File: src/rtl/fact_pkg.sv
`default_nettype none
// ============================================================================
//  Module      : fact_pkg
//  Description : Shared types and constants for the factorial sequencer:
//                state encoding, parameter defaults and bus widths.
//  Revision    : 1.0 - initial release
// ============================================================================
package fact_pkg;

    // Controller state encoding (3-bit)
    typedef enum logic [2:0] {
        ST_IDLE     = 3'd0,
        ST_CHECK    = 3'd1,
        ST_MUL_REQ  = 3'd2,
        ST_MUL_WAIT = 3'd3,
        ST_MUL_CLR  = 3'd4,
        ST_DONE     = 3'd5
    } state_t;

    // 20! is the largest factorial representable in signed 64 bits
    localparam int MAX_N_DEFAULT   = 20;
    // Cycles budgeted for the multiplier before declaring a timeout
    localparam int TIMEOUT_DEFAULT = 16;

    // Operand widths of the shared Booth multiplier
    localparam int DATA_W = 64;
    localparam int ARG_W  = 6;

    localparam logic [DATA_W-1:0] ONE = 64'd1;

endpackage
`default_nettype wire

File: src/rtl/factorial_ctrl_if.sv
`default_nettype none
// ============================================================================
//  Module      : factorial_ctrl_if
//  Description : Bundles the user-side controls and the multiplier handshake
//                of the factorial sequencer. The slave modport is the
//                sequencer; the master modport is its environment (user logic
//                plus the multiplier instance).
//  Revision    : 1.0 - initial release
// ============================================================================
interface factorial_ctrl_if;
    import fact_pkg::*;

    // User side
    logic              op_start;
    logic              op_clear;
    logic [ARG_W-1:0]  n;
    logic [DATA_W-1:0] result;
    logic              op_done;
    logic              error;
    logic              busy;

    // Multiplier side
    logic              mul_start;
    logic              mul_clear;
    logic [DATA_W-1:0] mul_mtplicand;
    logic [ARG_W-1:0]  mul_mtplier;
    logic              mul_done;
    logic [DATA_W-1:0] mul_result;

    modport slave (
        input  op_start, op_clear, n, mul_done, mul_result,
        output result, op_done, error, busy,
               mul_start, mul_clear, mul_mtplicand, mul_mtplier
    );

    modport master (
        output op_start, op_clear, n, mul_done, mul_result,
        input  result, op_done, error, busy,
               mul_start, mul_clear, mul_mtplicand, mul_mtplier
    );

endinterface
`default_nettype wire

File: src/rtl/factorial_ctrl.sv
`default_nettype none
// ============================================================================
//  Module      : factorial_ctrl
//  Description : Computes N! by repeatedly driving an external radix-4 Booth
//                multiplier: acc <- acc * k, k <- k - 1 until k <= 1.
//                Reports the result with done/error status and guards each
//                multiply with a timeout.
//  Revision    : 1.0 - initial release
// ============================================================================
module factorial_ctrl
    import fact_pkg::*;
#(
    parameter int MAX_N   = MAX_N_DEFAULT,
    parameter int TIMEOUT = TIMEOUT_DEFAULT
) (
    input  wire logic        clk,
    input  wire logic        reset_n,
    factorial_ctrl_if.slave  bus
);

    localparam int                    c_TIMER_W    = $clog2(TIMEOUT + 1);
    localparam logic [ARG_W-1:0]      c_MAX_K      = ARG_W'(MAX_N);
    // Timer value on the last MUL_WAIT cycle: the increment would reach TIMEOUT-1
    localparam logic [c_TIMER_W-1:0]  c_TIMER_LAST = c_TIMER_W'(TIMEOUT - 2);

    state_t              r_state;
    logic [DATA_W-1:0]   r_acc;
    logic [ARG_W-1:0]    r_k;
    logic [c_TIMER_W-1:0] r_timer;
    logic [DATA_W-1:0]   r_result;
    logic                r_op_done;
    logic                r_error;
    logic                r_busy;
    logic                r_mul_start;
    logic                r_mul_clear;
    logic [DATA_W-1:0]   r_mul_mtplicand;

    state_t              w_state_nxt;
    logic [DATA_W-1:0]   w_acc_nxt;
    logic [ARG_W-1:0]    w_k_nxt;
    logic [c_TIMER_W-1:0] w_timer_nxt;
    logic [DATA_W-1:0]   w_result_nxt;
    logic                w_error_nxt;
    logic                w_op_done_nxt;
    logic                w_busy_nxt;
    logic                w_mul_start_nxt;
    logic                w_mul_clear_nxt;

    // Next-state, datapath and output decode; outputs follow the next state so
    // that their registered copies line up with the state they belong to
    always_comb begin
        w_state_nxt  = r_state;
        w_acc_nxt    = r_acc;
        w_k_nxt      = r_k;
        w_timer_nxt  = r_timer;
        w_result_nxt = r_result;
        w_error_nxt  = r_error;

        case (r_state)
            ST_IDLE: begin
                if (bus.op_start) begin
                    w_k_nxt     = bus.n;
                    w_acc_nxt   = ONE;
                    w_state_nxt = ST_CHECK;
                end
            end
            ST_CHECK: begin
                if (r_k > c_MAX_K) begin
                    w_result_nxt = '0;
                    w_error_nxt  = 1'b1;
                    w_state_nxt  = ST_DONE;
                end else if (r_k <= 6'd1) begin
                    w_result_nxt = r_acc;
                    w_state_nxt  = ST_DONE;
                end else begin
                    w_state_nxt  = ST_MUL_REQ;
                end
            end
            ST_MUL_REQ: begin
                w_timer_nxt = '0;
                w_state_nxt = ST_MUL_WAIT;
            end
            ST_MUL_WAIT: begin
                if (bus.mul_done) begin
                    w_acc_nxt   = bus.mul_result;
                    w_k_nxt     = r_k - 6'd1;
                    w_state_nxt = ST_MUL_CLR;
                end else if (r_timer == c_TIMER_LAST) begin
                    w_error_nxt  = 1'b1;
                    w_result_nxt = '0;
                    w_state_nxt  = ST_DONE;
                end else begin
                    w_timer_nxt = r_timer + 1'b1;
                end
            end
            ST_MUL_CLR: begin
                w_state_nxt = ST_CHECK;
            end
            ST_DONE: begin
                // Clear has priority; a concurrent start is picked up in IDLE
                if (bus.op_clear) begin
                    w_result_nxt = '0;
                    w_error_nxt  = 1'b0;
                    w_state_nxt  = ST_IDLE;
                end
            end
            default: begin
                w_state_nxt = ST_IDLE;
            end
        endcase

        w_op_done_nxt   = (w_state_nxt == ST_DONE);
        w_busy_nxt      = (w_state_nxt != ST_IDLE) && (w_state_nxt != ST_DONE);
        w_mul_start_nxt = (w_state_nxt == ST_MUL_REQ);
        w_mul_clear_nxt = (w_state_nxt == ST_MUL_CLR);
    end

    // State, datapath and registered outputs
    always_ff @(posedge clk or negedge reset_n) begin
        if (!reset_n) begin
            r_state         <= ST_IDLE;
            r_acc           <= ONE;
            r_k             <= '0;
            r_timer         <= '0;
            r_result        <= '0;
            r_op_done       <= 1'b0;
            r_error         <= 1'b0;
            r_busy          <= 1'b0;
            r_mul_start     <= 1'b0;
            r_mul_clear     <= 1'b0;
            r_mul_mtplicand <= '0;
        end else begin
            r_state         <= w_state_nxt;
            r_acc           <= w_acc_nxt;
            r_k             <= w_k_nxt;
            r_timer         <= w_timer_nxt;
            r_result        <= w_result_nxt;
            r_op_done       <= w_op_done_nxt;
            r_error         <= w_error_nxt;
            r_busy          <= w_busy_nxt;
            r_mul_start     <= w_mul_start_nxt;
            r_mul_clear     <= w_mul_clear_nxt;
            // Mirrors acc so the operand output reads 0 out of reset;
            // acc only moves in IDLE and on mul_done, keeping it stable
            // from MUL_REQ until the product is captured
            r_mul_mtplicand <= w_acc_nxt;
        end
    end

    assign bus.result        = r_result;
    assign bus.op_done       = r_op_done;
    assign bus.error         = r_error;
    assign bus.busy          = r_busy;
    assign bus.mul_start     = r_mul_start;
    assign bus.mul_clear     = r_mul_clear;
    assign bus.mul_mtplicand = r_mul_mtplicand;
    assign bus.mul_mtplier   = r_k;

endmodule
`default_nettype wire
File: src/flat_wrapper.sv
// flat-port wrapper written by rule: the top's interface ports become plain ports
module factorial_ctrl_flat import fact_pkg::*;
#(
    parameter int MAX_N   = MAX_N_DEFAULT,
    parameter int TIMEOUT = TIMEOUT_DEFAULT
)
  (clk, reset_n, bus_op_start, bus_op_clear, bus_n, bus_mul_done, bus_mul_result, bus_result, bus_op_done, bus_error, bus_busy, bus_mul_start, bus_mul_clear, bus_mul_mtplicand, bus_mul_mtplier);
  factorial_ctrl_if bus_i ();
  input  wire logic clk;
  input  wire logic reset_n;
  input wire logic [$bits(bus_i.op_start)-1:0] bus_op_start;
  input wire logic [$bits(bus_i.op_clear)-1:0] bus_op_clear;
  input wire logic [$bits(bus_i.n)-1:0] bus_n;
  input wire logic [$bits(bus_i.mul_done)-1:0] bus_mul_done;
  input wire logic [$bits(bus_i.mul_result)-1:0] bus_mul_result;
  output wire logic [$bits(bus_i.result)-1:0] bus_result;
  output wire logic [$bits(bus_i.op_done)-1:0] bus_op_done;
  output wire logic [$bits(bus_i.error)-1:0] bus_error;
  output wire logic [$bits(bus_i.busy)-1:0] bus_busy;
  output wire logic [$bits(bus_i.mul_start)-1:0] bus_mul_start;
  output wire logic [$bits(bus_i.mul_clear)-1:0] bus_mul_clear;
  output wire logic [$bits(bus_i.mul_mtplicand)-1:0] bus_mul_mtplicand;
  output wire logic [$bits(bus_i.mul_mtplier)-1:0] bus_mul_mtplier;
  assign bus_i.op_start = bus_op_start;
  assign bus_i.op_clear = bus_op_clear;
  assign bus_i.n = bus_n;
  assign bus_i.mul_done = bus_mul_done;
  assign bus_i.mul_result = bus_mul_result;
  assign bus_result = bus_i.result;
  assign bus_op_done = bus_i.op_done;
  assign bus_error = bus_i.error;
  assign bus_busy = bus_i.busy;
  assign bus_mul_start = bus_i.mul_start;
  assign bus_mul_clear = bus_i.mul_clear;
  assign bus_mul_mtplicand = bus_i.mul_mtplicand;
  assign bus_mul_mtplier = bus_i.mul_mtplier;
  factorial_ctrl #(.MAX_N(MAX_N), .TIMEOUT(TIMEOUT)) u_core (.clk(clk), .reset_n(reset_n), .bus(bus_i));
endmodule
File: config.mk
export PLATFORM = asap7
export DESIGN_NAME = factorial_ctrl_flat
export DESIGN_NICKNAME = d
export VERILOG_FILES = /design/src/rtl/fact_pkg.sv /design/src/rtl/factorial_ctrl_if.sv /design/src/rtl/factorial_ctrl.sv /design/src/flat_wrapper.sv
export SDC_FILE = /design/constraint.sdc
export NUM_CORES = 1
export LEC_CHECK = 0
export BUFFER_PORTS_ARGS = -buffer_cell BUFx2_ASAP7_75t_R
export CORE_MARGIN = 2.5
export CORE_UTILIZATION = 45
export CORNER = WC
export CTS_CLUSTER_DIAMETER = 20
export DETAILED_ROUTE_END_ITERATION = 8
export PLACE_DENSITY = 0.7
export SLEW_MARGIN = 20
export SYNTH_ARGS = -nofsm -noshare
export SYNTH_HDL_FRONTEND = slang
export SYNTH_SLANG_ARGS = --single-unit
File: constraint.sdc
# times in ps, capacitances in fF
create_clock -name clk -period 490 [get_ports clk]
set_input_delay 24.5 -clock clk [delete_from_list [all_inputs] [get_ports clk]]
set_output_delay 24.5 -clock clk [all_outputs]
set_load 1 [all_outputs]
File: asap7_excerpts/config.mk
# Excerpt of asap7/config.mk
# The design's config.mk overrides what is set with ?=.
export DONT_USE_CELLS          = *x1p*_ASAP7* *xp*_ASAP7*
export DONT_USE_CELLS          += SDF* ICG*
export IO_PLACER_H             ?= M4
export IO_PLACER_V             ?= M5
export MIN_ROUTING_LAYER       ?= M2
export MIN_CLK_ROUTING_LAYER   ?= M4
export MAX_ROUTING_LAYER       ?= M7
File: asap7_excerpts/tech.lef
# Excerpt of asap7/lef/asap7_tech_1x_201209.lef
LAYER M2
  TYPE ROUTING ;
  DIRECTION HORIZONTAL ;
  WIDTH 0.018 ;
  PITCH 0.045 0.036 ;
END M2
LAYER M3
  TYPE ROUTING ;
  DIRECTION VERTICAL ;
  PITCH 0.036 ;
  WIDTH 0.018 ;
END M3
LAYER M4
  TYPE ROUTING ;
  DIRECTION HORIZONTAL ;
  PITCH 0.048 ;
  WIDTH 0.024 ;
END M4
LAYER M5
  TYPE ROUTING ;
  DIRECTION VERTICAL ;
  PITCH 0.048 ;
  WIDTH 0.024 ;
END M5
LAYER M6
  TYPE ROUTING ;
  DIRECTION HORIZONTAL ;
  PITCH 0.064 ;
  WIDTH 0.032 ;
END M6
LAYER M7
  TYPE ROUTING ;
  DIRECTION VERTICAL ;
  PITCH 0.064 ;
  WIDTH 0.032 ;
  TYPE ROUTING ;
  DIRECTION VERTICAL ;
END M7
# Excerpt of asap7/lef/asap7sc7p5t_28_R_1x_220121a.lef
SITE asap7sc7p5t
  CLASS CORE ;
  SIZE 0.054 BY 0.270 ;
END asap7sc7p5t
File: asap7_excerpts/setRC.tcl
# Excerpt of asap7/setRC.tcl
# kohm/um and fF/um, for estimates until the routed wires are extracted.
set_layer_rc -layer M2 -resistance 4.62311E-02 -capacitance 1.84542E-01
set_layer_rc -layer M3 -resistance 3.63251E-02 -capacitance 1.53955E-01
set_layer_rc -layer M4 -resistance 2.03083E-02 -capacitance 1.89434E-01
set_layer_rc -layer M5 -resistance 1.93005E-02 -capacitance 1.71593E-01
set_layer_rc -layer M6 -resistance 1.18619E-02 -capacitance 1.76146E-01
set_layer_rc -layer M7 -resistance 1.25311E-02 -capacitance 1.47030E-01
set_wire_rc -signal -resistance 3.23151E-02 -capacitance 1.73323E-01
set_wire_rc -clock -resistance 5.13971E-02 -capacitance 1.44549E-01
File: asap7_excerpts/cells.lib
/* An excerpt, not the whole library; the values are those that the flow read. It holds, for a
   selection of cell families, the type with the most instances after synthesis of the first run. It
   also covers part of the worst setup path after layout of the first run. Some of that path's arcs
   have their delay table, in full. Where several tables fit an arc's edges, the slowest sets its
   delay; tables that set no delay on this path are left out. All files have the units and
   conditions of the first. Everything else is left out. */
/* asap7/lib/NLDM/asap7sc7p5t_AO_RVT_SS_nldm_211120.lib.gz */
library (asap7sc7p5t_AO_RVT_SS_nldm_211120) {
  delay_model : table_lookup;
  capacitive_load_unit (1,ff);
  leakage_power_unit : "1pW";
  time_unit : "1ps";
  voltage_unit : "1V";
  nom_temperature : 100;
  nom_voltage : 0.63;
  operating_conditions (PVT_0P63V_100C) {
    process : 1;
    temperature : 100;
    voltage : 0.63;
  }
  lu_table_template (delay_template_7x7_x1) {
    variable_1 : input_net_transition;
    variable_2 : total_output_net_capacitance;
  }
  cell (AOI21x1_ASAP7_75t_R) {
    area : 0.11664;
    pin (Y) {
      direction : output;
      function : "(!A1 * !B) + (!A2 * !B)";
      timing () {
        related_pin : "B";
        timing_sense : negative_unate;
        timing_type : combinational;
        when : "(A1 * !A2)";
        cell_rise (delay_template_7x7_x1) {
          index_1 ("5, 10, 20, 40, 80, 160, 320");
          index_2 ("0.36, 0.72, 1.44, 2.88, 5.76, 11.52, 23.04");
          values ( \
            "12.7283, 15.146, 19.8562, 29.1023, 47.4111, 83.8864, 156.739", \
            "14.0341, 16.4854, 21.2389, 30.6509, 48.9096, 85.3163, 158.189", \
            "17.0664, 19.4792, 24.1901, 33.5064, 51.896, 88.2735, 161.183", \
            "21.4104, 24.5949, 30.3571, 39.7861, 58.305, 94.8436, 167.674", \
            "26.7855, 31.1011, 38.696, 51.1951, 71.2068, 107.711, 180.429", \
            "33.5176, 39.1619, 48.9716, 65.8487, 92.5095, 132.828, 206.324", \
            "41.4762, 48.7961, 61.6573, 83.9761, 119.51, 174.22, 258.916" \
          );
        }
      }
    }
    pin (A1) {
      direction : input;
      capacitance : 1.02945;
    }
    pin (A2) {
      direction : input;
      capacitance : 0.885352;
    }
    pin (B) {
      direction : input;
      capacitance : 1.06635;
    }
  }
}
/* asap7/lib/NLDM/asap7sc7p5t_INVBUF_RVT_SS_nldm_220122.lib.gz */
library (asap7sc7p5t_INVBUF_RVT_SS_nldm_211120) {
  lu_table_template (delay_template_7x7_x1) {
    variable_1 : input_net_transition;
    variable_2 : total_output_net_capacitance;
  }
  cell (BUFx10_ASAP7_75t_R) {
    area : 0.20412;
    pin (Y) {
      direction : output;
      function : "A";
      timing () {
        related_pin : "A";
        timing_sense : positive_unate;
        timing_type : combinational;
        cell_rise (delay_template_7x7_x1) {
          index_1 ("5, 10, 20, 40, 80, 160, 320");
          index_2 ("5.76, 11.52, 23.04, 46.08, 92.16, 184.32, 368.64");
          values ( \
            "27.5519, 32.4373, 40.8515, 56.4854, 86.9424, 147.478, 268.289", \
            "29.3173, 34.1807, 42.6058, 58.2316, 88.6915, 149.223, 270.043", \
            "33.1898, 38.0501, 46.479, 62.1194, 92.583, 153.125, 273.941", \
            "40.5484, 45.3719, 53.6975, 69.3095, 99.7632, 160.283, 281.116", \
            "52.345, 57.3726, 65.8428, 81.4263, 111.846, 172.279, 293.015", \
            "68.881, 74.2343, 83.025, 98.6769, 129.215, 189.561, 310.262", \
            "91.1477, 97.27, 106.617, 122.737, 153.064, 213.236, 334.16" \
          );
        }
      }
    }
    pin (A) {
      direction : input;
      capacitance : 1.12356;
    }
  }
  cell (BUFx2_ASAP7_75t_R) {
    area : 0.0729;
    leakage_power () {
      value : 1885.9;
    }
    pin (Y) {
      direction : output;
      function : "A";
    }
    pin (A) {
      direction : input;
      capacitance : 0.5065;
    }
  }
  cell (INVx1_ASAP7_75t_R) {
    area : 0.04374;
    leakage_power () {
      value : 707.158;
    }
    pin (Y) {
      direction : output;
      function : "!A";
    }
    pin (A) {
      direction : input;
      capacitance : 0.578766;
    }
  }
}
/* asap7/lib/NLDM/asap7sc7p5t_SEQ_RVT_SS_nldm_220123.lib */
library (asap7sc7p5t_SEQ_RVT_SS_nldm_220123) {
  lu_table_template (delay_template_7x7) {
    variable_1 : input_net_transition;
    variable_2 : total_output_net_capacitance;
  }
  cell (DFFASRHQNx1_ASAP7_75t_R) {
    area : 0.37908;
    leakage_power () {
      value : 4004.39;
    }
    pin (QN) {
      direction : output;
      function : "IQN";
      timing () {
        related_pin : "CLK";
        timing_sense : non_unate;
        timing_type : rising_edge;
        cell_fall (delay_template_7x7) {
          index_1 ("5, 10, 20, 40, 80, 160, 320");
          index_2 ("0.72, 1.44, 2.88, 5.76, 11.52, 23.04, 46.08");
          values ( \
            "80.3453, 89.6984, 103.894, 124.444, 157.11, 215.258, 327.35", \
            "82.1774, 91.5516, 105.75, 126.286, 158.988, 217.08, 329.112", \
            "85.879, 95.2297, 109.433, 129.978, 162.66, 220.817, 332.963", \
            "92.7843, 102.134, 116.347, 136.878, 169.595, 227.733, 339.94", \
            "103.8, 113.186, 127.4, 147.952, 180.674, 238.76, 350.848", \
            "119.48, 128.851, 143.06, 163.615, 196.357, 254.443, 366.515", \
            "141.763, 151.05, 165.217, 185.76, 218.484, 276.574, 388.898" \
          );
        }
      }
    }
    pin (CLK) {
      direction : input;
      capacitance : 0.433982;
    }
    pin (D) {
      direction : input;
      capacitance : 0.527811;
    }
    pin (RESETN) {
      direction : input;
      capacitance : 0.704025;
    }
    pin (SETN) {
      direction : input;
      capacitance : 1.02641;
    }
    ff (IQN,IQNN) {
      clear : "!SETN";
      clocked_on : "CLK";
      next_state : "!D";
      preset : "!RESETN";
    }
  }
}
After elaboration in Yosys (flattened, before gate mapping)
Cells that the tools add are included.

operators by class
  multiplexer cells = 27
  order comparisons = 2
  eq/ne operators = 18
  reduce and logical (&&, ||, !) cells = 10
  add/sub/neg operators = 2

operators by type and width
  kind                   count
  $mux W64               7
  $pmux W64 S3           1
  $pmux W64 S2           1
  $mux W3                6
  $pmux W3 S6            1
  $eq A3 B3 Y1 const B   4
  $mux W6                2
  $pmux W6 S2            1
  $mux W5                2
  $ne A2 B2 Y1 const B   5
  $pmux W5 S2            1
  $reduce_and A5 Y1      2
  $eq A3 B2 Y1 const B   3
  $gt A6 B5 Y1 const B   1
  $le A6 B1 Y1 const B   1
  $reduce_and A3 Y1      2
  $reduce_bool A3 Y1     2
  $sub A6 B1 Y6 const B  1
  $add A5 B1 Y5 const B  1
  $eq A5 B4 Y1 const B   1
  $mux W1                4
  $ne A2 B1 Y1 const B   2
  $reduce_bool A2 Y1     2
  $eq A3 B1 Y1 const B   1
  other kinds (5)        5

storage, ports and cells
  bits in registers = 211
  logic and storage cells = 70

Longest topological paths before layout
Gate-level depths: netlist of the first run.

  word-level depth = 6
  gate-level depth with buffers = 8

Worst setup path before layout of the first run
No wires, ideal clock.

  path kind = flip-flop to flip-flop
  start = register u_core.r_k[1], in the netlist u_core.bus.mul_mtplier[1]
  end = register u_core.r_result[15], in the netlist u_core.bus.result[15]
  library setup time = 37.1 ps
  required time = 452.9 ps
  setup slack = 49.6 ps
  clock period less this slack = 440.4 ps
  stages on the path, launching flop included = 8
  arrival = 403.3 ps
  path buffers = 2
  path through = DFFASRHQNx1 > AOI211x1 > OR4x1 > AO22x2 > BUFx6f > BUFx2 > OA211x2 > AOI21x1

on the way
  word-level cells in the longest chain between the ends = 3
  elaborated cells between the ends (all ways) = 6
  those cells by class = order compare: 2; eq/ne: 1; mux: 2; reduce/logical: 1

ends and longest elaborated chain
  element                                                             line                                        RTL
  from (decl)                                                         factorial_ctrl.sv:28                        logic [ARG_W-1:0] r_k;
  from (signal assigned)                                              factorial_ctrl.sv:135                       r_k <= w_k_nxt;
  $le A6 B1 Y1 / $gt A6 B5 Y1 (equally long branches)                 factorial_ctrl.sv:72, factorial_ctrl.sv:68
  $ne A3 B1 Y1 (no line) / $mux W64 (equally long branches)           --
  $reduce_and A5 Y1 (no line) / $pmux W64 S3 (equally long branches)  --
  to (signal assigned)                                                factorial_ctrl.sv:137                       r_result <= w_result_nxt;
  to (decl)                                                           factorial_ctrl.sv:30                        logic [DATA_W-1:0] r_result;

Several ways; a longest one is shown, not always the timed one.
A chain may end at the register's enable or synchronous reset.

Worst setup path after layout of the first run
  start = register u_core.r_state[2]
  end = register u_core.r_acc[52]

on the way
  word-level cells in the longest chain between the ends = 2
  elaborated cells between the ends (all ways) = 3
  those cells by class = eq/ne: 1; mux: 1; reduce/logical: 1

ends and longest elaborated chain
  element                                                  line                   RTL
  from (decl)                                              factorial_ctrl.sv:26   state_t r_state;
  from (signal assigned)                                   factorial_ctrl.sv:133  r_state <= w_state_nxt;
  $eq A3 B2 Y1 / $logic_not A3 Y1 (equally long branches)  factorial_ctrl.sv:59   case (r_state)
  $pmux W64 S2 *                                           factorial_ctrl.sv:59
  to (signal assigned)                                     factorial_ctrl.sv:134  r_acc <= w_acc_nxt;
  to (decl)                                                factorial_ctrl.sv:27   logic [DATA_W-1:0] r_acc;

Every way passes the cells marked *; elsewhere a longest branch is shown, timed or not.

Use of the excerpt's cells after synthesis of the first run
instances and area
  cell              count  area of all instances (um^2)
  BUFx2             171    12.466
  DFFASRHQNx1       148    56.104
  INVx1             148    6.474
  AOI21x1           70     8.165
  other types (27)  229    25.909
  all cells         766    109.117

Slew, load and delay along the final worst setup path of the first run
Loads are pin plus wire capacitance. Wire resistance can move a delay away from a plain table lookup.

start of the path
  path kind = flip-flop to flip-flop
  clock arrival at the launching flip-flop = 123.6 ps

arcs
  cell         timing arc  edge in and out  input wire delay (ps)  input transition (ps)  load capacitance (fF)  arc delay (ps)  arrival at the output (ps)
  DFFASRHQNx1  CLK to QN   rise to fall     0.0                    24.0                   4.70                   123.6           247.2
  BUFx2        A to Y      fall to fall     0.3                    81.1                   2.03                   53.3            300.7
  AND4x1       A to Y      fall to fall     0.1                    20.6                   3.78                   41.6            342.5
  AOI21x1      B to Y      fall to rise     0.4                    44.7                   6.00                   61.1            404.0
  BUFx10       A to Y      rise to rise     0.5                    99.2                   23.31                  65.2            469.8
  AO32x1       B1 to Y     rise to rise     14.0                   64.5                   0.88                   51.9            535.7
  BUFx2        A to Y      rise to rise     0.1                    27.8                   0.75                   30.0            565.8

at the end point
  arrival = 565.9 ps
  required time = 580.1 ps
  setup slack = 14.2 ps

==> run metrics, run 1 <==
status complete, no violations; reg2reg start u_core.r_state[2]$_DFF_PN0_; Syn Inst Count 766; IO Pins approximately 210; Synth cell types 31; Max Fclk 2100 MHz; WL/cell about 2.2 µm; largest net degree at the start of global routing 70; setup slack, reg-to-reg 14 ps; die height 20.6 µm; count leader, synth BUFx2; post-synth top area share 51.4%; Clk pwr share 15.9%; WS Path Type flip-flop to flip-flop; yosys warns 1; clock skew 8.31 ps; Post-Syn Area 109 µm²; hold crit path type input pin to flip-flop; internal power 0.00101 W; switching part of the total power 37.4%; minimum clock period ~480 ps; Slowest cell on crit path DFFASRHQNx1; Leakage 1460 nW; # diodes 0; # fillers 1216; TritonCTS clock tree done; Endpoint, Worst Hold u_core.bus.busy$_DFF_PN0_; Yosys reg bits roughly 150; Hold Crit Start bus_op_start; Seq/Total Area, Yosys 51.4%; post-synth top area cell DFFASRHQNx1; sw power 0.000606 W; initial DRC count ~300; # nets final 1280; Worst Reg-to-Reg Cells 6; # clock sinks 148; GP Congestion 0.517; PortBufs between 200 and 250; critical path endpoint category flip-flop; CP startpoint kind flip-flop; Routed WL 2.92 mm; reg2reg end u_core.r_acc[52]$_DFFE_PN0P_; Max-Cap Viols 0; total grt overflow 0; Worst path max stage delay 124 ps; RSZ-0062 raised after global routing false; Hold Violations, Final 0; Final setup viols 0; Die X 20.6 µm; Die ar. 423 µm²; Tcrit/Tclk final 97.1%; PD cells 11300 nW/µm²; Clock Latency Late Sink 124 ps; CP max FO 36; row count 56; total number of vias 8739; Reg power frac 33.6%; first-pass GRT wire length 4.45 mm; Rel. slew slack 27.5%; Bufs on Longest Clock Path 2; H-tree levels 4; core area 234 µm²; Final Power 0.00162 W; Area Overhead vs Synth 31.5%; worst endpoint data arrival time 566 ps; Worst Hold Depth 5; Starting Density ~47%; root buffer cell BUFx4; top_reg_cell synth DFFASRHQNx1; DRT antenna net count 0; drt pass-1 iters 4; FFs w/ async S/R, synth 100%; Worst VDD drop 5.58 mV; Synth area leaders DFFASRHQNx1, BUFx2, AOI21x1; worst path cell trace BUFx2 > AND4x1 > AOI21x1 > BUFx10 > AO32x1 > BUFx2; Residual DRC 0; DP Wirelength ~2.1 mm; clock slew at reported path FFs between 20 and 25 ps; vias per cell between 6 and 7; Gate power share about half; cell mode on critical path BUFx2; Tot GR Track Use 8.18%; Slew Limit Fails 0; number of CTS-inserted buffers 17; TNS Setup 0 ps; share of cells above drive strength 1 47.6%; CP required 580 ps; vias in the first global route 8014; syn_area_per_cell 0.142 µm²; top cells by count, synth BUFx2, DFFASRHQNx1, INVx1; Least-Margin Pin Slew 232 ps
power groups by stage:
stage	Combinational [W]	Clock [W]	Sequential (W)
floorplan	0.000668	0	0.000532
global placement	0.000749	0	0.000547
detailed placement	0.000755	0	0.000549
CTS	0.000824	0.000260	0.000543
global route	0.000871	0.000268	0.000551
finish	0.000819	0.000257	0.000543
cells in the final DEF (no fill, tap or decap), types with 2 or more instances in the layout:
cell type,netlist,layout
INVx4,0,6
OR2x2,3,3
OA211x2,64,64
INVx2,2,2
BUFx10,0,20
AOI21x1,70,70
BUFx3,5,3
NAND2x1,3,3
AND2x2,8,8
BUFx6f,2,6
OA21x2,9,9
INVx1,148,148
BUFx8,0,2
AO32x1,65,65
AND4x1,4,4
TIEHIx1,1,148
DFFASRHQNx1,148,148
OAI21x1,5,5
AND3x1,12,12
OR4x1,4,4
OA22x2,2,2
OR3x1,14,14
BUFx5,0,3
AOI22x1,2,2
BUFx2,171,443
AO21x1,8,8
NOR2x1,3,3
metrics by stage:
step	cells	worst slack, ps	hold slack [ps]	utilization, %	area, µm²
2_1_floorplan	913	49.6	-18.3	-	116
3_3_place_gp	1086	31.8	58.5	52.3	123
3_5_place_dp	1086	26.2	58.0	52.3	123
4_1_cts	1329	16.2	3.57	61.2	143
5_1_grt	1329	1.57	3.56	61.2	143
6_report	1329	14.2	8.01	61.2	143
final cells by class:
class                   instances  area, µm²  share of cell area, %
well taps                     112       3.27                   2.28
clock buffers                  22       4.23                   2.95
multi-input cells             283       31.6                   22.0
inverters                     150       6.59                   4.59
repair buffers                457       34.2                   23.8
tie cells                     148       6.47                   4.51
clock inverters                 9       1.02                  0.711
flip-flops and latches        148       56.1                   39.1
worst max-delay path: cells and delay by family, from the launching register on:
family / cells / cell delay, ps
simple gates: 1 / 42
compound gates: 2 / 113
buf+inv: 3 / 149
flops: 1 / 124
kinds of logic after synthesis:
family	synth area share, %
AOI/OAI and AO/OA	24.2
xor gates and xnor gates	0.147
buffers and inverters	19.6
DFF	51.4
other	0.0401
and+or+nand+nor	4.58
how the worst max path moves through the flow:
stage | endpoint | slack (ps) | from
2_1_floorplan | u_core.bus.result[15]$_DFFE_PN0P_ | 50 | u_core.bus.mul_mtplier[1]$_DFFE_PN0P_
3_3_place_gp | u_core.bus.result[28]$_DFFE_PN0P_ | 32 | u_core.r_state[2]$_DFF_PN0_
3_5_place_dp | u_core.bus.result[28]$_DFFE_PN0P_ | 26 | u_core.r_state[2]$_DFF_PN0_
4_1_cts | u_core.r_acc[0]$_DFF_PN1_ | 16 | u_core.r_state[1]$_DFF_PN0_
5_1_grt | u_core.bus.mul_mtplicand[0]$_DFF_PN0_ | 2 | u_core.r_state[1]$_DFF_PN0_
6_report | u_core.r_acc[52]$_DFFE_PN0P_ | 14 | u_core.r_state[2]$_DFF_PN0_
flip-flops by register name, summed over array words and instances (netlist names), 3 cells and up:
name,count
u_core.r_state,3
u_core.bus.result,64
u_core.r_acc,64
u_core.r_timer,5
u_core.bus.mul_mtplier,6
metal layers:
| layer | wire length, µm | vias to the layer above | share of wire, % | global-route usage (%) |
|---|---|---|---|---|
| M7 | 0 | - | 0 | 0 |
| M6 | 0 | 0 | 0 | 0 |
| M5 | 160 | 4 | 5.5 | 3.18 |
| M4 | 409 | 142 | 14 | 3.54 |
| M3 | 1430 | 725 | 49 | 16.5 |
| M2 | 919 | 4690 | 31 | 16.7 |
| M1 | - | 3178 | - | - |
timing repair:
item | 4_1_cts | 5_1_grt
endpoints found under the hold margin | 142 | 0
hold buffers | 212 | 0
setup buffers | 0 | 0
endpoints found under the setup margin | 0 | 4
Power figures use the tool's default switching activity.
==> run 2, diff against run 1 <==
- ABC_AREA: default -> 1
- PLACE_DENSITY: 0.7 -> 0.69
==> run 2 against run 1 <==
Utilization decreased by 2.5 points; clock power about the same; cell area grew 12%; critical endpoint is now u_core.bus.error$_DFFE_PN0P_; wire length is 15% higher; largest cell class unchanged; die area increased by 11%; via count grew 9.9%; largest power group unchanged; first-iteration DRC count decreased by 28%.
==> run metrics, run 2 <==
hold crit path type input pin to flip-flop; Clk pwr share 15.1% (-0.8 points); PD cells 10400 nW/µm² (-7.4%); Syn Inst Count 912 (+19%); # fillers 1369 (+13%); syn_area_per_cell 0.137 µm² (-3.7%); Max-Cap Viols 0 (unchanged); Die X 21.7 µm (+5.4%); Tcrit/Tclk final 97.4% (+0.33 points); TritonCTS clock tree done; WL/cell 2.24 µm (+1.8%); Worst VDD drop 6.07 mV (+8.7%); total number of vias 9602 (+9.9%); DP Wirelength 2.33 mm (+13%); root buffer cell BUFx4; Max Fclk 2090 MHz (-0.34%); first-pass GRT wire length 5.05 mm (+13%); vias in the first global route 8857 (+11%); CP startpoint kind flip-flop; largest net degree at the start of global routing 54 (-23%); Residual DRC 0 (unchanged); core area 274 µm² (+17%); drt pass-1 iters 4 (unchanged); top_reg_cell synth DFFASRHQNx1; Starting Density 45.7% (-0.89 points); Hold Crit Start bus_n[5]; die height 21.7 µm (+5.4%); CP required 579 ps (about the same); Least-Margin Pin Slew 237 ps (+4.71 ps); vias per cell 6.39 (-2.8%); most common cell after layout, fill and taps aside BUFx2; utilization after layout 58.7% (-2.5 points); Multi-input gate area 46.9 µm² (+48%); PnR worst setup slack 12.6 ps (-1.60 ps); Clock Latency Late Sink 125 ps (about the same); Area Overhead vs Synth 28.6%; Hold Violations, Final 0 (unchanged); switching part of the total power 45.0% (+7.5 points); clock slew at reported path FFs 24 ps (about the same); Leakage 1630 nW (+12%); initial DRC count 218 (-28%); WS Path Type flip-flop to flip-flop; CP max FO 26 (-28%); Routed WL 3.36 mm (+15%); Synth area leaders DFFASRHQNx1, NAND3x1, BUFx2; Bufs on Longest Clock Path 2 (unchanged); internal power 0.000923 W (-8.7%); # clock sinks 148 (unchanged); RSZ-0062 raised after global routing true; Synth cell types 29 (-6.5%); Post-Syn Area 125 µm² (+15%); share of cells above drive strength 1 38.5% (-9.1 points); critical path endpoint category flip-flop; # diodes 0 (unchanged); Yosys reg bits 148 (unchanged); top cells by count, synth INVx1, DFFASRHQNx1, BUFx2; commonest cells after routing, fill and taps aside BUFx2, INVx1, DFFASRHQNx1, TIEHIx1, NOR2x1; count leader, synth INVx1; total grt overflow 0 (unchanged); reg2reg start u_core.r_state[1]$_DFF_PN0_; # nets final 1444 (+13%); Final setup viols 0 (unchanged); Rel. slew slack 26.1% (-1.5 points); sw power 0.000755 W (+25%); PortBufs 213 (unchanged); minimum clock period 477 ps (+1.60 ps); Die ar. 470 µm² (+11%); yosys warns 1 (unchanged); DRT antenna net count 0 (unchanged); status complete, no violations; Critical Path Start u_core.r_state[1]$_DFF_PN0_; Gate power share 55.6% (+5.0 points); post-synth top area share 44.8% (-6.6 points); Seq/Total Area, Yosys 44.8% (-6.6 points); post-synth top area cell DFFASRHQNx1; GP Congestion 0.538 (+4.0%); clock skew 8.41 ps (+0.100 ps); row count 61 (+8.9%); H-tree levels 4 (unchanged); worst endpoint data arrival time 567 ps (about the same); number of CTS-inserted buffers 17 (unchanged); register area 56.1 µm² (unchanged); Slew Limit Fails 0 (unchanged); Place WS 8.16 ps (-18.0 ps); Reg power frac 29.3% (-4.3 points); IO Pins 214 (unchanged); Tot GR Track Use 8.40% (+0.22 points); FFs w/ async S/R, synth 100% (unchanged)
## run 2: cell type report
type / count / share of cell area [%]
tie: 148 / 4.03
inverter: 161 / 4.48
clock buffer: 24 / 2.68
sequential: 148 / 34.9
multi-input combinational: 419 / 29.1
timing repair buffer: 474 / 22.2
clock inverter: 7 / 0.354
tap: 122 / 2.21
## run 2: per-layer routing
metal / routed length, µm / track usage [%]
M2: 1150 / 17.6
M3: 1650 / 16.9
M4: 440 / 4.07
M5: 125 / 2.41
M6: 0 / 0
M7: 0 / 0
## run 2: kinds of logic (layout without fill, tap and decap cells)
| family | count (synthesis) | in the layout | synth area share (%) |
|---|---|---|---|
| flip-flops | 148 | 148 | 44.8 |
| other | 1 | 148 | 0.0350 |
| buffers and inverters | 345 | 666 | 17.8 |
| XOR/XNOR | 2 | 2 | 0.256 |
| AND/OR/NAND/NOR | 249 | 250 | 21.9 |
| AO/OA/AOI/OAI | 167 | 167 | 15.2 |
## run 2: final timing paths
path / end / slack, ps / cells past startpoint
max: u_core.bus.error$_DFFE_PN0P_ / 13 / 8
min: u_core.bus.mul_mtplier[5]$_DFFE_PN0P_ / 5 / 6
max reg2reg: u_core.bus.error$_DFFE_PN0P_ / 13 / 8
min reg2reg: u_core.bus.error$_DFFE_PN0P_ / 95 / 1
max in group asynchronous: u_core.r_acc[0]$_DFF_PN1_ / 383 / 5
min in group asynchronous: u_core.bus.result[9]$_DFFE_PN0P_ / 8 / 5
## run 2: critical path, stage by stage (launching register included)
cell	delay [ps]
DFFASRHQNx1	137
NAND2x2	45
NOR2x1	30
INVx1	31
OAI21x1	25
NOR2x1	30
BUFx5	82
OAI21x1	36
AOI21x1	23
## run 2: timing repair
action	in CTS	in global routing
hold buffers	217	0
setup buffers	0	7
hold endpoints to repair	129	0
setup endpoints to repair	0	77
## run 2: power by group through the flow
stage / combinational [W] / sequential (W) / clock, W
2_1_floorplan: 0.000766 / 0.000486 / 0
3_3_place_gp: 0.000863 / 0.000496 / 0
3_5_place_dp: 0.000867 / 0.000497 / 0
4_1_cts: 0.000926 / 0.000492 / 0.000256
5_1_grt: 0.000987 / 0.000499 / 0.000264
6_report: 0.000934 / 0.000492 / 0.000254
## run 2: through the flow
step / cells / setup TNS [ps] / hold WS, ps / area, µm² / total power [W]
finish: 1503 / 0 / 5.05 / 161 / 0.00168
CTS: 1495 / 0 / 1.34 / 160 / 0.00167
global placement: 1247 / 0 / 47.6 / 139 / 0.00136
detailed placement: 1247 / 0 / 47.1 / 139 / 0.00136
floorplan: 1059 / 0 / -18.3 / 132 / 0.00125
global route: 1503 / -6.74 / 1.66 / 161 / 0.00175
==> run 3, diff against run 2 <==
- clock period: 490 -> 500 ps (I/O delays scaled with it)
==> run 3 against run 2 <==
Total power decreased by 2.0%; clock power decreased by 4%; register-to-register slack got worse by 2 ps; sequential power decreased by 2%; cell count decreased by 0.33%; clock skew increased by 0.69 ps; cell area decreased by 0.22%; utilization decreased by 0.13 points; worst setup slack got worse by 2.2 ps; largest power group unchanged.
==> run metrics, run 3 (synthesis gave the netlist of run 2 again) <==
GRT M2 Usage 17.5% (-0.085 points); clock skew 9.10 ps (+0.690 ps); row count 61 (unchanged); core area 274 µm² (unchanged); # clock sinks 148 (unchanged); M2 wire length 1.12 mm (-2.3%); DP Wirelength 2.26 mm (-2.8%); Hold Violations, Final 0 (unchanged); Worst VDD drop 4.47 mV (-26%); total number of vias 9570 (-0.33%); GRT M4 Usage 4.00% (-0.073 points); hold crit path type input pin to flip-flop; Rel. slew slack 32.1% (+6.0 points); cell mode on critical path BUFx2; number of CTS-inserted buffers 17 (unchanged); minimum clock period 490 ps (+12.2 ps); # nets final 1439 (-0.35%); share of cells above drive strength 1 38.2% (-0.22 points); largest net degree at the start of global routing 74 (+37%); TritonCTS clock tree done; vias in the first global route 8845 (-0.14%); status complete, no violations; die height 21.7 µm (unchanged); Die ar. 470 µm² (unchanged); Placed Area 139 µm² (+0.17%); worst path cell trace BUFx2 > INVx4 > AND4x1 > NOR2x2 > BUFx3 > AO32x1 > BUFx2; IO Pins 214 (unchanged); TNS Setup 0 ps (unchanged); Max Fclk 2040 MHz (-2.5%); M3 Use GR 16.3% (-0.70 points); WS Path Type flip-flop to flip-flop; Final setup viols 0 (unchanged); CP required 612 ps (+33 ps); critical path endpoint category flip-flop; M3 WL 1.55 mm (-5.6%); Starting Density 45.7% (unchanged); Slowest cell on crit path DFFASRHQNx1; Tcrit/Tclk final 97.9% (+0.49 points); gr busiest metal M2; Area Overhead vs Synth 28.3%; WL/cell 2.18 µm (-2.5%); worst endpoint data arrival time 602 ps (+35 ps); PD cells 10300 nW/µm² (-1.8%); initial DRC count 167 (-23%); Bufs on Longest Clock Path 2 (unchanged); DRT antenna net count 0 (unchanged); Clock Latency Late Sink 124 ps (about the same); # diodes 0 (unchanged); most common cell after layout, fill and taps aside BUFx2; Residual DRC 0 (unchanged); CP startpoint kind flip-flop; worst path buffer plus inverter count 4 (+2); RSZ-0062 raised after global routing false; Tot GR Track Use 8.26% (-0.14 points); GP Congestion 0.565 (+5.1%); drt pass-1 iters 4 (unchanged); total grt overflow 0 (unchanged); Die X 21.7 µm (unchanged); PortBufs 213 (unchanged); H-tree levels 4 (unchanged); Least-Margin Pin Slew 217 ps (-19.3 ps); vias per cell 6.39 (about the same); Routed WL 3.27 mm (-2.8%); Worst path max stage delay 111 ps (-26 ps); root buffer cell BUFx4; Slew Limit Fails 0 (unchanged); utilization after layout 58.6% (-0.13 points); area of all placed cells without fillers 160 µm² (-0.22%); commonest cells after routing, fill and taps aside BUFx2, INVx1, DFFASRHQNx1, TIEHIx1, NOR2x1; DR WL M4 434 µm (-1.4%); Leakage 1640 nW (+0.38%); clock slew at reported path FFs 25 ps (about the same); first-pass GRT wire length 4.99 mm (-1.1%); Max-Cap Viols 0 (unchanged); CP max FO 30 (+15%); CP delay by family, top buffers and inverters
==> run 3: cell types whose count changed in the layout (fill, tap and decap cells not counted), moves of 2 or more <==
cell    change
BUFx3       +4
AND4x1      +2
AND4x2      -2
BUFx2       -9
BUFx8       -2
BUFx4f      -2
==> run 3: final timing paths <==
| kind | startpoint | end | slack (ps) | depth (start not counted) |
|---|---|---|---|---|
| setup / recovery | u_core.r_state[1]$_DFF_PN0_ | u_core.r_acc[28]$_DFFE_PN0P_ | 10 | 7 |
| hold / removal | bus_n[0] | u_core.bus.mul_mtplier[0]$_DFFE_PN0P_ | 6 | 6 |
| max in group asynchronous | reset_n | u_core.r_acc[0]$_DFF_PN1_ | 338 | 6 |
| hold reg to reg | u_core.bus.error$_DFFE_PN0P_ | u_core.bus.error$_DFFE_PN0P_ | 87 | 1 |
| setup reg to reg | u_core.r_state[1]$_DFF_PN0_ | u_core.r_acc[28]$_DFFE_PN0P_ | 10 | 7 |
| min in group asynchronous | reset_n | u_core.bus.result[34]$_DFFE_PN0P_ | 23 | 6 |
==> run 3: layout make-up <==
cell class / count / area [µm²]
Sequential cell: 148 / 56.1
Inverter: 161 / 7.20
Tie cell: 148 / 6.47
Multi-Input combinational cell: 418 / 46.9
Timing Repair Buffer: 470 / 35.5
Tap cell: 122 / 3.56
Clock buffer: 20 / 3.82
Clock inverter: 11 / 0.948
Fill cell: 1388 / 113
==> run 3: worst register-to-register path, delay by kind of cell, from the launching register on <==
kind	cells	stage delay, ps
buf+inv	4	170
simple gates	2	116
compound gates	1	82
flops	1	111
==> run 3: what timing repair did <==
action,4_1_cts,5_1_grt
hold endpoints to repair,149,0
hold buffers,220,0
setup buffers,0,0
setup endpoints to repair,0,27
==> run 3: metal layers <==
| metal | part of all wire, % | vias up |
|---|---|---|
| M7 | 0 | - |
| M6 | 0 | 2 |
| M5 | 4.8 | 2 |
| M4 | 13 | 123 |
| M3 | 48 | 727 |
| M2 | 34 | 5186 |
| M1 | - | 3530 |
==> run 3: metrics by stage <==
stage,hold WS (ps),total power (W),setup WS (ps),instances
6_report,5.50,0.00165,10.4,1498
5_1_grt,0.913,0.00172,0.922,1498
4_1_cts,1.72,0.00166,5.19,1498
3_5_place_dp,64.7,0.00134,21.5,1247
3_3_place_gp,65.0,0.00134,23.8,1247
2_1_floorplan,-17.8,0.00123,58.5,1059
==> run 3: power by group <==
part           switching (W)  internal, W  total [W]
sequential         0.0000665     0.000413   0.000480
combinational       0.000566     0.000354   0.000922
clock               0.000113     0.000132   0.000245
